[src/rtl/axi_byte_pkg.sv]
// Shared types and constants for the AXI-to-byte-port responder.
package axi_byte_pkg;

  localparam logic [1:0] RESP_OKAY   = 2'b00;
  localparam logic [1:0] RESP_SLVERR = 2'b10;
  localparam logic [1:0] RESP_DECERR = 2'b11;

  typedef enum logic [2:0] {
    ST_IDLE,
    ST_WR_BYTE,
    ST_WR_RESP,
    ST_RD_BYTE,
    ST_RD_RESP
  } state_t;

  typedef logic [2:0] lane_t;

endpackage

[src/rtl/axi_byte_lane_pick.sv]
// Lowest-set-bit encoder: selects the next byte lane still pending in a write strobe.
module axi_byte_lane_pick
  import axi_byte_pkg::*;
(
  input  logic [7:0] strb,
  output lane_t      lane,
  output logic       none
);

  always_comb begin
    lane = '0;
    none = 1'b1;
    // scan high to low so the lowest set bit is the last one written
    for (int unsigned i = 0; i < 8; i++) begin
      if (strb[7 - i]) begin
        lane = lane_t'(7 - i);
        none = 1'b0;
      end
    end
  end

endmodule

[src/rtl/axi_byte_target.sv]
// Single-beat AXI responder that serialises reads/writes into req/ack byte accesses
// on a local 8-bit port inside a decoded address window.
module axi_byte_target
  import axi_byte_pkg::*;
#(
  parameter logic [31:0] BASE_ADDR = 32'h0000_0000,
  parameter int unsigned WIN_BITS  = 12,
  parameter int unsigned TIMEOUT   = 255
) (
  input  logic                aclk,
  input  logic                aresetn,
  input  logic [31:0]         s_axi_awaddr,
  input  logic                s_axi_awvalid,
  output logic                s_axi_awready,
  input  logic [63:0]         s_axi_wdata,
  input  logic [7:0]          s_axi_wstrb,
  input  logic                s_axi_wvalid,
  output logic                s_axi_wready,
  output logic [1:0]          s_axi_bresp,
  output logic                s_axi_bvalid,
  input  logic                s_axi_bready,
  input  logic [31:0]         s_axi_araddr,
  input  logic                s_axi_arvalid,
  output logic                s_axi_arready,
  output logic [63:0]         s_axi_rdata,
  output logic [1:0]          s_axi_rresp,
  output logic                s_axi_rvalid,
  input  logic                s_axi_rready,
  output logic [WIN_BITS-1:0] byte_addr,
  output logic                byte_write,
  output logic [7:0]          byte_wdata,
  output logic                byte_req,
  input  logic                byte_ack,
  input  logic [7:0]          byte_rdata
);

  state_t      state, state_nxt;
  logic        aw_held, w_held, ar_held, last_wr;
  logic [31:0] awaddr_q, araddr_q;
  logic [63:0] wdata_q;
  logic [7:0]  strb_q;
  logic [31:0] tmo_cnt;
  lane_t       lane;
  logic        lane_none;
  logic        aw_in_win, ar_in_win, last_lane, tmo_last;
  logic        pick_wr, pick_rd, start_req, ack_ok, expire, b_done, r_done;

  axi_byte_lane_pick u_lane_pick (
    .strb (strb_q),
    .lane (lane),
    .none (lane_none)
  );

  assign aw_in_win = (awaddr_q >> WIN_BITS) == (BASE_ADDR >> WIN_BITS);
  assign ar_in_win = (araddr_q >> WIN_BITS) == (BASE_ADDR >> WIN_BITS);
  assign last_lane = (strb_q & ~(8'd1 << lane)) == '0;
  assign tmo_last  = (TIMEOUT != 0) && (tmo_cnt == 32'd1);

  always_ff @(posedge aclk) begin
    if (!aresetn) state <= ST_IDLE;
    else          state <= state_nxt;
  end

  always_comb begin
    state_nxt = state;
    pick_wr   = 1'b0;
    pick_rd   = 1'b0;
    start_req = 1'b0;
    ack_ok    = 1'b0;
    expire    = 1'b0;
    b_done    = 1'b0;
    r_done    = 1'b0;
    case (state)
      ST_IDLE: begin
        if (aw_held && w_held && (!ar_held || !last_wr)) pick_wr = 1'b1;
        else if (ar_held)                                pick_rd = 1'b1;
        if (pick_wr)      state_nxt = aw_in_win ? ST_WR_BYTE : ST_WR_RESP;
        else if (pick_rd) state_nxt = ar_in_win ? ST_RD_BYTE : ST_RD_RESP;
      end
      ST_WR_BYTE: begin
        // req is deasserted for one cycle between lanes, so each lane starts from req low
        if (byte_req) begin
          if (byte_ack) begin
            ack_ok = 1'b1;
            if (last_lane) state_nxt = ST_WR_RESP;
          end else if (tmo_last) begin
            expire    = 1'b1;
            state_nxt = ST_WR_RESP;
          end
        end else if (lane_none) begin
          state_nxt = ST_WR_RESP;
        end else begin
          start_req = 1'b1;
        end
      end
      ST_RD_BYTE: begin
        if (byte_req) begin
          if (byte_ack) begin
            ack_ok    = 1'b1;
            state_nxt = ST_RD_RESP;
          end else if (tmo_last) begin
            expire    = 1'b1;
            state_nxt = ST_RD_RESP;
          end
        end else begin
          start_req = 1'b1;
        end
      end
      ST_WR_RESP: begin
        if (s_axi_bvalid && s_axi_bready) begin
          b_done    = 1'b1;
          state_nxt = ST_IDLE;
        end
      end
      ST_RD_RESP: begin
        if (s_axi_rvalid && s_axi_rready) begin
          r_done    = 1'b1;
          state_nxt = ST_IDLE;
        end
      end
      default: state_nxt = ST_IDLE;
    endcase
  end

  always_ff @(posedge aclk) begin
    if (!aresetn) begin
      aw_held       <= 1'b0;
      w_held        <= 1'b0;
      ar_held       <= 1'b0;
      last_wr       <= 1'b0;
      awaddr_q      <= '0;
      araddr_q      <= '0;
      wdata_q       <= '0;
      strb_q        <= '0;
      tmo_cnt       <= '0;
      s_axi_awready <= 1'b1;
      s_axi_wready  <= 1'b1;
      s_axi_arready <= 1'b1;
      s_axi_bvalid  <= 1'b0;
      s_axi_bresp   <= RESP_OKAY;
      s_axi_rvalid  <= 1'b0;
      s_axi_rresp   <= RESP_OKAY;
      s_axi_rdata   <= '0;
      byte_req      <= 1'b0;
      byte_write    <= 1'b0;
      byte_addr     <= '0;
      byte_wdata    <= '0;
    end else begin
      if (s_axi_awvalid && s_axi_awready) begin
        aw_held       <= 1'b1;
        s_axi_awready <= 1'b0;
        awaddr_q      <= s_axi_awaddr;
      end
      if (s_axi_wvalid && s_axi_wready) begin
        w_held       <= 1'b1;
        s_axi_wready <= 1'b0;
        wdata_q      <= s_axi_wdata;
        strb_q       <= s_axi_wstrb;
      end
      if (s_axi_arvalid && s_axi_arready) begin
        ar_held       <= 1'b1;
        s_axi_arready <= 1'b0;
        araddr_q      <= s_axi_araddr;
      end

      if (pick_wr) begin
        last_wr     <= 1'b1;
        s_axi_bresp <= aw_in_win ? RESP_OKAY : RESP_DECERR;
      end
      if (pick_rd) begin
        last_wr     <= 1'b0;
        s_axi_rresp <= ar_in_win ? RESP_OKAY : RESP_DECERR;
        s_axi_rdata <= '0;
      end

      if (start_req) begin
        byte_req   <= 1'b1;
        tmo_cnt    <= TIMEOUT;
        byte_write <= (state == ST_WR_BYTE);
        if (state == ST_WR_BYTE) begin
          byte_addr  <= {awaddr_q[WIN_BITS-1:3], lane};
          byte_wdata <= wdata_q[8*lane +: 8];
        end else begin
          byte_addr  <= araddr_q[WIN_BITS-1:0];
          byte_wdata <= '0;
        end
      end

      if (ack_ok) begin
        byte_req <= 1'b0;
        if (byte_write) strb_q[lane] <= 1'b0;
        else            s_axi_rdata  <= {8{byte_rdata}};
      end else if (expire) begin
        byte_req <= 1'b0;
        strb_q   <= '0;
        if (byte_write) begin
          s_axi_bresp <= RESP_SLVERR;
        end else begin
          s_axi_rresp <= RESP_SLVERR;
          s_axi_rdata <= '0;
        end
      end else if (byte_req && (TIMEOUT != 0)) begin
        tmo_cnt <= tmo_cnt - 32'd1;
      end

      if (b_done) begin
        s_axi_bvalid  <= 1'b0;
        aw_held       <= 1'b0;
        w_held        <= 1'b0;
        s_axi_awready <= 1'b1;
        s_axi_wready  <= 1'b1;
      end else if (state == ST_WR_RESP) begin
        s_axi_bvalid <= 1'b1;
      end

      if (r_done) begin
        s_axi_rvalid  <= 1'b0;
        ar_held       <= 1'b0;
        s_axi_arready <= 1'b1;
      end else if (state == ST_RD_RESP) begin
        s_axi_rvalid <= 1'b1;
      end
    end
  end

endmodule

[config.mk]
export PLATFORM = asap7
export DESIGN_NAME = axi_byte_target
export DESIGN_NICKNAME = d
export VERILOG_FILES = /design/src/rtl/axi_byte_pkg.sv /design/src/rtl/axi_byte_lane_pick.sv /design/src/rtl/axi_byte_target.sv
export SDC_FILE = /design/constraint.sdc
export NUM_CORES = 1
export LEC_CHECK = 0
export ABC_AREA = 1
export BUFFER_PORTS_ARGS = -buffer_cell BUFx2_ASAP7_75t_R
export CORE_MARGIN = 3
export CORE_UTILIZATION = 40
export CORNER = BC
export CTS_CLUSTER_SIZE = 12
export DETAILED_ROUTE_END_ITERATION = 8
export REMOVE_ABC_BUFFERS = 1
export SLEW_MARGIN = 25
export SYNTH_ARGS = -nofsm -noshare
export SYNTH_HDL_FRONTEND = slang
export SYNTH_HIERARCHICAL = 1
export SYNTH_MINIMUM_KEEP_SIZE = 0
export SYNTH_SLANG_ARGS = --single-unit
[constraint.sdc]
# times in ps, capacitances in fF
create_clock -name aclk -period 320 [get_ports aclk]
set_input_delay 16 -clock aclk [delete_from_list [all_inputs] [get_ports aclk]]
set_output_delay 16 -clock aclk [all_outputs]
set_load 10 [all_outputs]
---- Word level (Yosys, flattened, before mapping) ----
Index checks and enable logic that the tools add are counted.
word-level totals
  flip-flop bits (word level) ............. 270
  bits in latches ......................... 0
  memory bits (writable) .................. 0
  ROM bits ................................ 0
  bits of input ports ..................... 152
  memories ................................ 0
operators by class
  $add $sub $neg .......................... 1
  multiply operators ...................... 0
  divide/modulo/power cells ............... 0
  magnitude comparators ................... 2
  eq/ne operators ......................... 13
  shift operators ......................... 2
  mux-type cells .......................... 81
  bitwise operators ....................... 5
  reductions and logical operators ........ 21
operators with widths
  operator               number
  $mux 64                5
  $mux 32                4
  $logic_not 32->1       2
  $shiftx 64x7->8        1
  $mux 3                 21
  $mux 8                 6
  $eq 32x1->1 const B    1
  $sub 32x1->32 const B  1
  $mux 1                 30
  $mux 2                 11
  $and 8x8->8            2
  $not 8->8              2
  $pmux 3 s5             1
  $mux 12                1
  $ne 3x3->1 const B     3
  $logic_and 1x1->1      8
  $logic_not 8->1        1
  $ne 4x4->1 const B     2
  $reduce_and 8->1       1
  $reduce_or 2->1        4
  $shl 1x3->8 const A    1
  $eq 3x2->1 const B     2
  $ne 2x2->1 const B     3
  $lt 3x4->1 const B     1
  10 further kinds       11

---- Longest topological paths before layout ----
Gate-level depths: netlist of the first run.
  word-level depth ........................ 16
  gate-level depth with buffers ........... 16

---- By module ----
The synthesis of the first run kept the hierarchy.
modules (own cells, without submodules)
  module              instances  cells each  area each (sq um)  sequential area each (sq um)
  axi_byte_target     1          1627        203.376            77.857
  axi_byte_lane_pick  1          18          1.706              0.000

---- Worst setup path before layout of the first run ----
Ideal clock, no wire load.
  path type ............................... register -> register
  start point ............................. reg strb_q[6]
  end point ............................... reg byte_wdata[4]
  library setup time ...................... 11.6 ps
  data arrival time ....................... 251.1 ps
  data required time ...................... 308.4 ps
  path slack .............................. 57.2 ps
  stages on the path, launching flop included .. 14
  buffers on the path ..................... 1
  clock period less this slack ............ 262.8 ps
  cells stage by stage .................... DFFHQNx1 -> INVx1 -> INVx1 -> AOI21x1 -> OAI21x1 -> NAND2x1 -> AOI21x1 -> INVx1 -> NAND2x1 -> BUFx2 -> NOR2x1 -> OR5x1 -> NAND2x1 -> AOI21x1
between the ends
  elaborated cells between the ends (all ways) .. 19
  classes of those cells .................. shift (1); mux (18)
RTL lines
  what                      line                      source
  start: declaration        axi_byte_target.sv:41     logic [7:0] strb_q;
  start signal: assignment  axi_byte_target.sv:158    strb_q <= s_axi_wstrb;
  $mux 3 (7 in a row)       axi_byte_lane_pick.sv:15  if (strb[7 - i]) begin
  via lane[0]               axi_byte_target.sv:43     lane_t lane;
  $shiftx 64x7->8           axi_byte_target.sv:182    byte_wdata <= wdata_q[8*lane +: 8];
  $mux 8                    axi_byte_target.sv:180    if (state == ST_WR_BYTE) begin
  end signal: assignment    axi_byte_target.sv:182
  end: declaration          axi_byte_target.sv:31     output logic [7:0] byte_wdata,
The timed path passes the listed nets, and every way through them passes these cells.
A chain may end at the register's enable or synchronous reset.

---- Worst setup path after layout of the first run ----
  start point ............................. reg strb_q[0]
  end point ............................... reg state[2]
between the ends
  cells in the longest elaborated chain, start to end .. 7
  elaborated cells between the ends (all ways) .. 9
  classes of those cells .................. eq/ne (2); shift (1); mux (2); bitwise (2); reduce/logical (2)
RTL lines
  what                               line                      source
  $mux 3                             axi_byte_lane_pick.sv:15
  via lane[2]                        axi_byte_target.sv:43
  $shl 1x3->8                        axi_byte_target.sv:56     assign last_lane = (strb_q & ~(8'd1 << lane)) == '0;
  $not 8->8                          axi_byte_target.sv:56
  $and 8x8->8                        axi_byte_target.sv:56
  $logic_not 8->1                    axi_byte_target.sv:56
  $ne 4x4->1 (no source line)        n/a
  $reduce_and 8->1 (no source line)  n/a
  end signal: assignment             axi_byte_target.sv:61     else state <= state_nxt;
  end: declaration                   axi_byte_target.sv:37     state_t state, state_nxt;
The timed path passes the listed nets, and every way through them passes these cells.

==> results of run 1 <==
layout make-up:
type,instances,area [sq um]
fill,2511,228
clock inverter,1,0.350
sequential,267,77.9
tap,164,4.78
inverter,196,8.78
clock buffer,27,8.22
timing repair buffer,830,61.8
multi-input combinational,1078,110
through the flow:
| stage | instance area, sq um | utilization [%] |
|---|---|---|
| floorplan | 196 | - |
| global placement | 223 | 44.7 |
| detailed placement | 223 | 44.7 |
| CTS | 261 | 52.3 |
| global route | 272 | 54.4 |
| finish | 272 | 54.4 |
worst paths after layout:
kind / endpoint / depth (start not counted)
worst max-delay path: state[2] / 13
worst min-delay path: awaddr_q[26] / 5
worst max register to register: state[2] / 13
worst min register to register: aw_held / 1
cell usage after synthesis (2+ instances only):
master,number
AND2x2,20
AND3x1,31
AND4x1,11
AO21x1,121
AO22x1,14
AOI21x1,134
AOI221x1,4
AOI22x1,7
BUFx12f,5
BUFx2,89
BUFx3,9
DFFHQNx1,267
INVx1,191
INVx2,4
NAND2x1,290
NAND2x2,17
NAND3x1,17
NAND3x2,3
NOR2x1,147
NOR2x2,7
NOR3x1,7
OA211x2,101
OA21x2,84
OA22x2,3
OAI21x1,33
OAI22x1,3
OR2x2,6
OR3x1,2
OR4x1,6
OR5x1,4
power groups by stage:
stage | clock [mW] | combinational (mW) | sequential, mW
floorplan | 0 | 0.609 | 1.45
global placement | 0 | 0.724 | 1.46
detailed placement | 0 | 0.726 | 1.46
CTS | 1.25 | 0.863 | 1.43
global route | 1.29 | 0.949 | 1.43
finish | 1.24 | 0.910 | 1.43
cell families after synthesis:
family,count (synthesis)
compound gates,505
buf+inv,300
flops,267
simple gates,573
registers in the layout, indices dropped and copies added, names as in the netlist, 2 cells and up:
signal / flops
araddr_q: 32
tmo_cnt: 32
awaddr_q: 29
state: 3
byte_wdata: 8
byte_addr: 12
s_axi_bresp: 2
s_axi_rresp: 2
s_axi_rdata: 64
strb_q: 8
wdata_q: 64
layer usage:
layer	vias up	share of wire, %
M1	6889	-
M2	9192	36
M3	794	48
M4	170	11
M5	4	4.6
M6	0	0
M7	-	0
worst reg2reg max path, stage delays in order, from the launching register on:
cell and delay [ps]:
DFFHQNx1 41, INVx1 20, NOR2x1 16, AND3x4 23
AND2x4 30, INVx1 46, OAI21x1 25, NAND2x1 9
NOR2x1 10, AOI21x1 9, OAI21x1 19, NAND3x1 11
AOI21x1 10, BUFx2 16
what timing repair did:
item / 4_1_cts / 5_1_grt
setup endpoints to repair: 0 / 0
hold buffers: 404 / 141
hold endpoints to repair: 209 / 177
==> flow_metrics.py, run 1 <==
metrics = {
    "status": {
        "status": "complete, no violations",
    },
    "yosys": {
        "synth_top_area_share_pct": 38.0,
        "synthSimpleGateAreaFrac_pct": 26.7,
        "yosys.area.top_type": "DFFHQNx1",
        "async_reset_ff_share_pct": 0,
        "synth_comb_area_leader": "compound AO/OA/AOI/OAI gates",
        "yosysWarningCount": 33,
        "synthAdderAreaFrac_pct": 0,
        "ys_seq_area_share_pct": 38.0,
        "synth_area_leaders": "DFFHQNx1 (38%), NAND2x1 (12%), AOI21x1 (7.6%), NOR2x1 (6.3%), OA211x2 (5.7%)",
        "synthesis.area_sq_um": 205,
        "syn_avg_cell_area_sq_um": 0.125,
        "ys_ff_latch": 267,
        "synth_compound_area_share_pct": 26.9,
        "synth_ff_type": "DFFHQNx1",
        "synth_xor_area_share_pct": 0,
        "netlist_instances": 1645,
        "synth_cell_type_count": 38,
    },
    "timing": {
        "finalWorstSetupSlack_ps": 23.9,
        "finalHoldViolCount": 0,
        "skew_ps": 7.60,
        "hold_slack_ps": 2.63,
        "max_freq_ghz": 3.38,
        "slew_headroom_pct": 57.8,
        "finalMaxSlewViolations": 0,
        "finalSetupTns_ps": 0,
        "rsz0062_at_grt": "no",
        "tightest_slew_ps": 135,
        "fin_crit_ps": 296,
        "setup_violations": 0,
        "fin_crit_sh_pct": 92.5,
    },
    "power_and_ir_drop": {
        "power_switching_mw": 1.04,
        "p_per_area_nw_per_um2": 13200,
        "p_leak_nw": 172,
        "pwr-share-seq_pct": 39.9,
        "ir_drop_mv": 6.89,
        "p_clk_share_pct": 34.6,
        "p_int_mw": 2.53,
        "power_frac_comb_pct": 25.5,
        "power_mw": 3.57,
        "switching_share_pct": 29.1,
    },
    "place": {
        "portBuffers": 243,
        "place_ws_ps": 39.2,
        "hpwl_um": 3680,
        "place_congestion": 0.532,
        "placed_cells": 1990,
    },
    "clocking": {
        "clock-root-buffer": "BUFx8",
        "cts_tree": "built",
        "clock_latency_ps": 72,
        "path_clk_slew_ps": 10,
        "cts_max_path_buffers": 3,
        "ctsResizeCount": 0,
        "post_cts.repair.setup_buffers": 0,
        "cts_made_buffers": 26,
        "clock_sinks": 267,
        "ctsHtreeMaxLevel": 1,
    },
    "routing": {
        "num_vias": 17000,
        "ant_nets": 0,
        "m4_length_um": 637,
        "drtIter0Drc": 282,
        "routed_wl_um": 5620,
        "avgRoutedWirePerCell_um": 2.19,
        "wl_m2_um": 2040,
        "drc": 0,
        "dr.pass1.iters": 4,
        "wl_m3_um": 2680,
        "viasPerCell": 6.65,
    },
    "worst_setup_path": {
        "crit_start": "strb_q[0]",
        "rr_startpoint": "strb_q[0]",
        "crit_family": "simple AND/OR/NAND/NOR gates",
        "required_ps": 378,
        "crit_fanout": 21,
        "cp_cell_sequence": "INVx1 > NOR2x1 > AND3x4 > AND2x4 > INVx1 > OAI21x1 > NAND2x1 > NOR2x1 > AOI21x1 > OAI21x1 > NAND3x1 > AOI21x1 > BUFx2",
        "cp_num_buf_inv": 3,
        "crit_type": "flip-flop to flip-flop",
        "critPathSlowestCell": "INVx1",
        "endpoint_kind": "flip-flop",
        "crit_arrival_ps": 355,
        "max_stage_delay_ps": 42,
        "startpoint_type": "flip-flop",
        "ff2ff_setup_slack_ps": 24,
    },
    "worst_hold_path": {
        "hold_class": "input port to flip-flop",
        "worstHoldStart": "s_axi_awvalid",
    },
    "grt": {
        "use_m2_pct": 16.2,
        "track_usage_pct": 7.62,
        "grt_pass1_vias": 15600,
        "busiest_layer": "M2",
        "grt_max_degree": 89,
        "use_m3_pct": 15.1,
        "grt_overflow": 0,
        "grtUsagem4_pct": 3.56,
        "grt_pass1_wl_um": 8250,
    },
    "final_layout": {
        "final-instance-count-excl-fill": 2563,
        "diodes": 0,
        "drive_above_1_share_pct": 46.5,
        "final_common_cell": "BUFx2",
        "layout_common_cells": "BUFx2 (788), NAND2x1 (290), DFFHQNx1 (267)",
        "area_growth_pct": 32.5,
        "final_nets": 2551,
    },
    "floorplan": {
        "start_util_pct": 41.0,
        "dieArea_sq_um": 820,
        "die_h_um": 28.6,
        "rows": 82,
        "dieWidth_um": 28.6,
        "core-area_sq_um": 500,
        "pin_count": 247,
    },
    "flow_run": {
        "max_cap_viol_count": 0,
    },
}
(Power assumes the default switching activity.)
==> inputs of run 2 (changes only) <==
Clock period 320 ps to 300 ps, I/O delays scaled along.
==> run 2 against run 1 <==
  * Total power rose by 7.1%
  * Register-to-register slack got worse by 5 ps
  * Critical endpoint unchanged
  * Clock skew grew 0.22 ps
  * Critical path depth stayed put
==> flow_metrics.py, run 2 (synthesized netlist as in run 1, its figures left out) <==
metrics = {
    "power_and_ir_drop": {
        "switching_share_pct": 29.5,
        "p_leak_nw": 175,
        "pwr-share-seq_pct": 39.8,
        "p_per_area_nw_per_um2": 13900,
        "power_switching_mw": 1.13,
        "ir_drop_mv": 7.04,
        "p_int_mw": 2.70,
        "power_frac_comb_pct": 26.0,
        "p_clk_share_pct": 34.2,
        "power_mw": 3.83,
    },
    "final_layout": {
        "drive_above_1_share_pct": 47.3,
        "area_growth_pct": 33.9,
        "largest_registers": "s_axi_rdata: 64 flops, wdata_q: 64 flops",
        "diodes": 0,
        "postLayoutCellArea_sq_um": 275,
        "final_common_cell": "BUFx2",
        "final_nets": 2587,
        "layout_common_cells": "BUFx2 (817), NAND2x1 (290), DFFHQNx1 (267)",
        "fillCellCount": 2449,
    },
    "timing": {
        "setup_violations": 0,
        "finalMaxSlewViolations": 0,
        "skew_ps": 7.81,
        "max_freq_ghz": 3.56,
        "fin_crit_ps": 281,
        "slew_headroom_pct": 60.2,
        "finalWorstSetupSlack_ps": 19.3,
        "finalHoldViolCount": 0,
        "tightest_slew_ps": 127,
        "rsz0062_at_grt": "no",
        "fin_crit_sh_pct": 93.6,
    },
    "floorplan": {
        "dieArea_sq_um": 820,
        "core-area_sq_um": 500,
        "start_util_pct": 41.0,
        "die_h_um": 28.6,
        "rows": 82,
        "dieWidth_um": 28.6,
        "pin_count": 247,
    },
    "clocking": {
        "post_cts.repair.setup_buffers": 0,
        "cts_made_buffers": 26,
        "cts_hold_buffers": 408,
        "ctsResizeCount": 0,
        "path_clk_slew_ps": 10,
        "cts_max_path_buffers": 3,
        "clock_sinks": 267,
        "clock-root-buffer": "BUFx8",
        "clock_latency_ps": 73,
        "ctsHtreeMaxLevel": 1,
        "cts_tree": "built",
    },
    "worst_hold_path": {
        "whs_path_depth": 6,
        "hold_class": "input port to flip-flop",
    },
    "worst_setup_path": {
        "required_ps": 366,
        "startpoint_type": "flip-flop",
        "crit_arrival_ps": 347,
        "critPathSlowestCell": "DFFHQNx1",
        "worstRegToRegCells": 13,
        "crit_type": "flip-flop to flip-flop",
        "cp_cell_sequence": "INVx1 > NOR2x1 > AND3x4 > INVx2 > NOR2x1 > AOI21x1 > NAND2x1 > BUFx6f > NAND3x1 > NOR3x1 > NAND3x1 > AOI21x1 > BUFx2",
        "crit_fanout": 41,
        "max_stage_delay_ps": 40,
        "endpoint_kind": "flip-flop",
    },
    "grt": {
        "grt_pass1_vias": 15600,
        "grt_overflow": 0,
        "grt_pass1_wl_um": 8260,
        "grt_max_degree": 73,
        "track_usage_pct": 7.64,
    },
    "routing": {
        "avgRoutedWirePerCell_um": 2.21,
        "drtIter0Drc": 294,
        "viasPerCell": 6.68,
        "drc": 0,
        "dr.pass1.iters": 4,
        "ant_nets": 0,
        "num_vias": 17400,
        "routed_wl_um": 5730,
    },
    "place": {
        "place_congestion": 0.531,
        "portBuffers": 243,
        "postPlaceCellArea_sq_um": 224,
        "hpwl_um": 3720,
        "place_ws_ps": 36.0,
    },
    "flow_run": {
        "max_cap_viol_count": 0,
    },
    "status": {
        "status": "complete, no violations",
    },
}
run 2: cell count changes in the layout (fill, tap and decap cells not counted):
cell and delta:
BUFx2 +29, BUFx6f +4, BUFx3 +3, BUFx16f -1
CKINVDCx12 +1
run 2: through the flow:
stage,setup TNS [ps],utilization [%],instances,hold slack (ps)
after floorplan,-26650,-,1541,13.8
after global placement,0,44.9,1997,32.3
after detailed placement,0,44.9,1997,32.3
after CTS,0,52.5,2433,-23.8
after global routing,0,55.0,2599,0.654
final,0,55.0,2599,3.70
run 2: final timing paths:
path	from	end	slack, ps
min reg2reg	aw_held	aw_held	37
max reg2reg	strb_q[0]	state[2]	19
min	s_axi_wdata[7]	wdata_q[7]	4
max	strb_q[0]	state[2]	19
run 2: critical path: cells and delay by family (launching register included):
kind	cells	cell delay (ps)
AOI/OAI and AO/OA	2	21
buffers and inverters	4	73
DFF	1	40
and+or+nand+nor	7	132
run 2: area by class of cell:
class	count	area [sq um]	share of cell area, %
well taps	164	4.78	1.74
flip-flops and latches	267	77.9	28.3
clock buffers	26	7.90	2.88
inverters	196	8.78	3.20
repair buffers	866	64.8	23.6
multi-input cells	1078	110	40.0
clock inverters	2	0.729	0.265
run 2: metal layers:
layer	up-vias	global-route usage, %	wire (um)
M5	4	2.13	246
M4	189	3.62	660
M7	-	0	0
M1	6961	-	-
M6	0	0	0
M2	9322	16.1	2060
M3	874	15.3	2760
run 2: power groups by stage:
stage	Clock (mW)	Sequential [mW]	Combinational, mW
detailed placement	0	1.56	0.787
global route	1.37	1.52	1.04
global placement	0	1.56	0.785
finish	1.31	1.52	0.996
CTS	1.32	1.52	0.935
floorplan	0	1.55	0.650
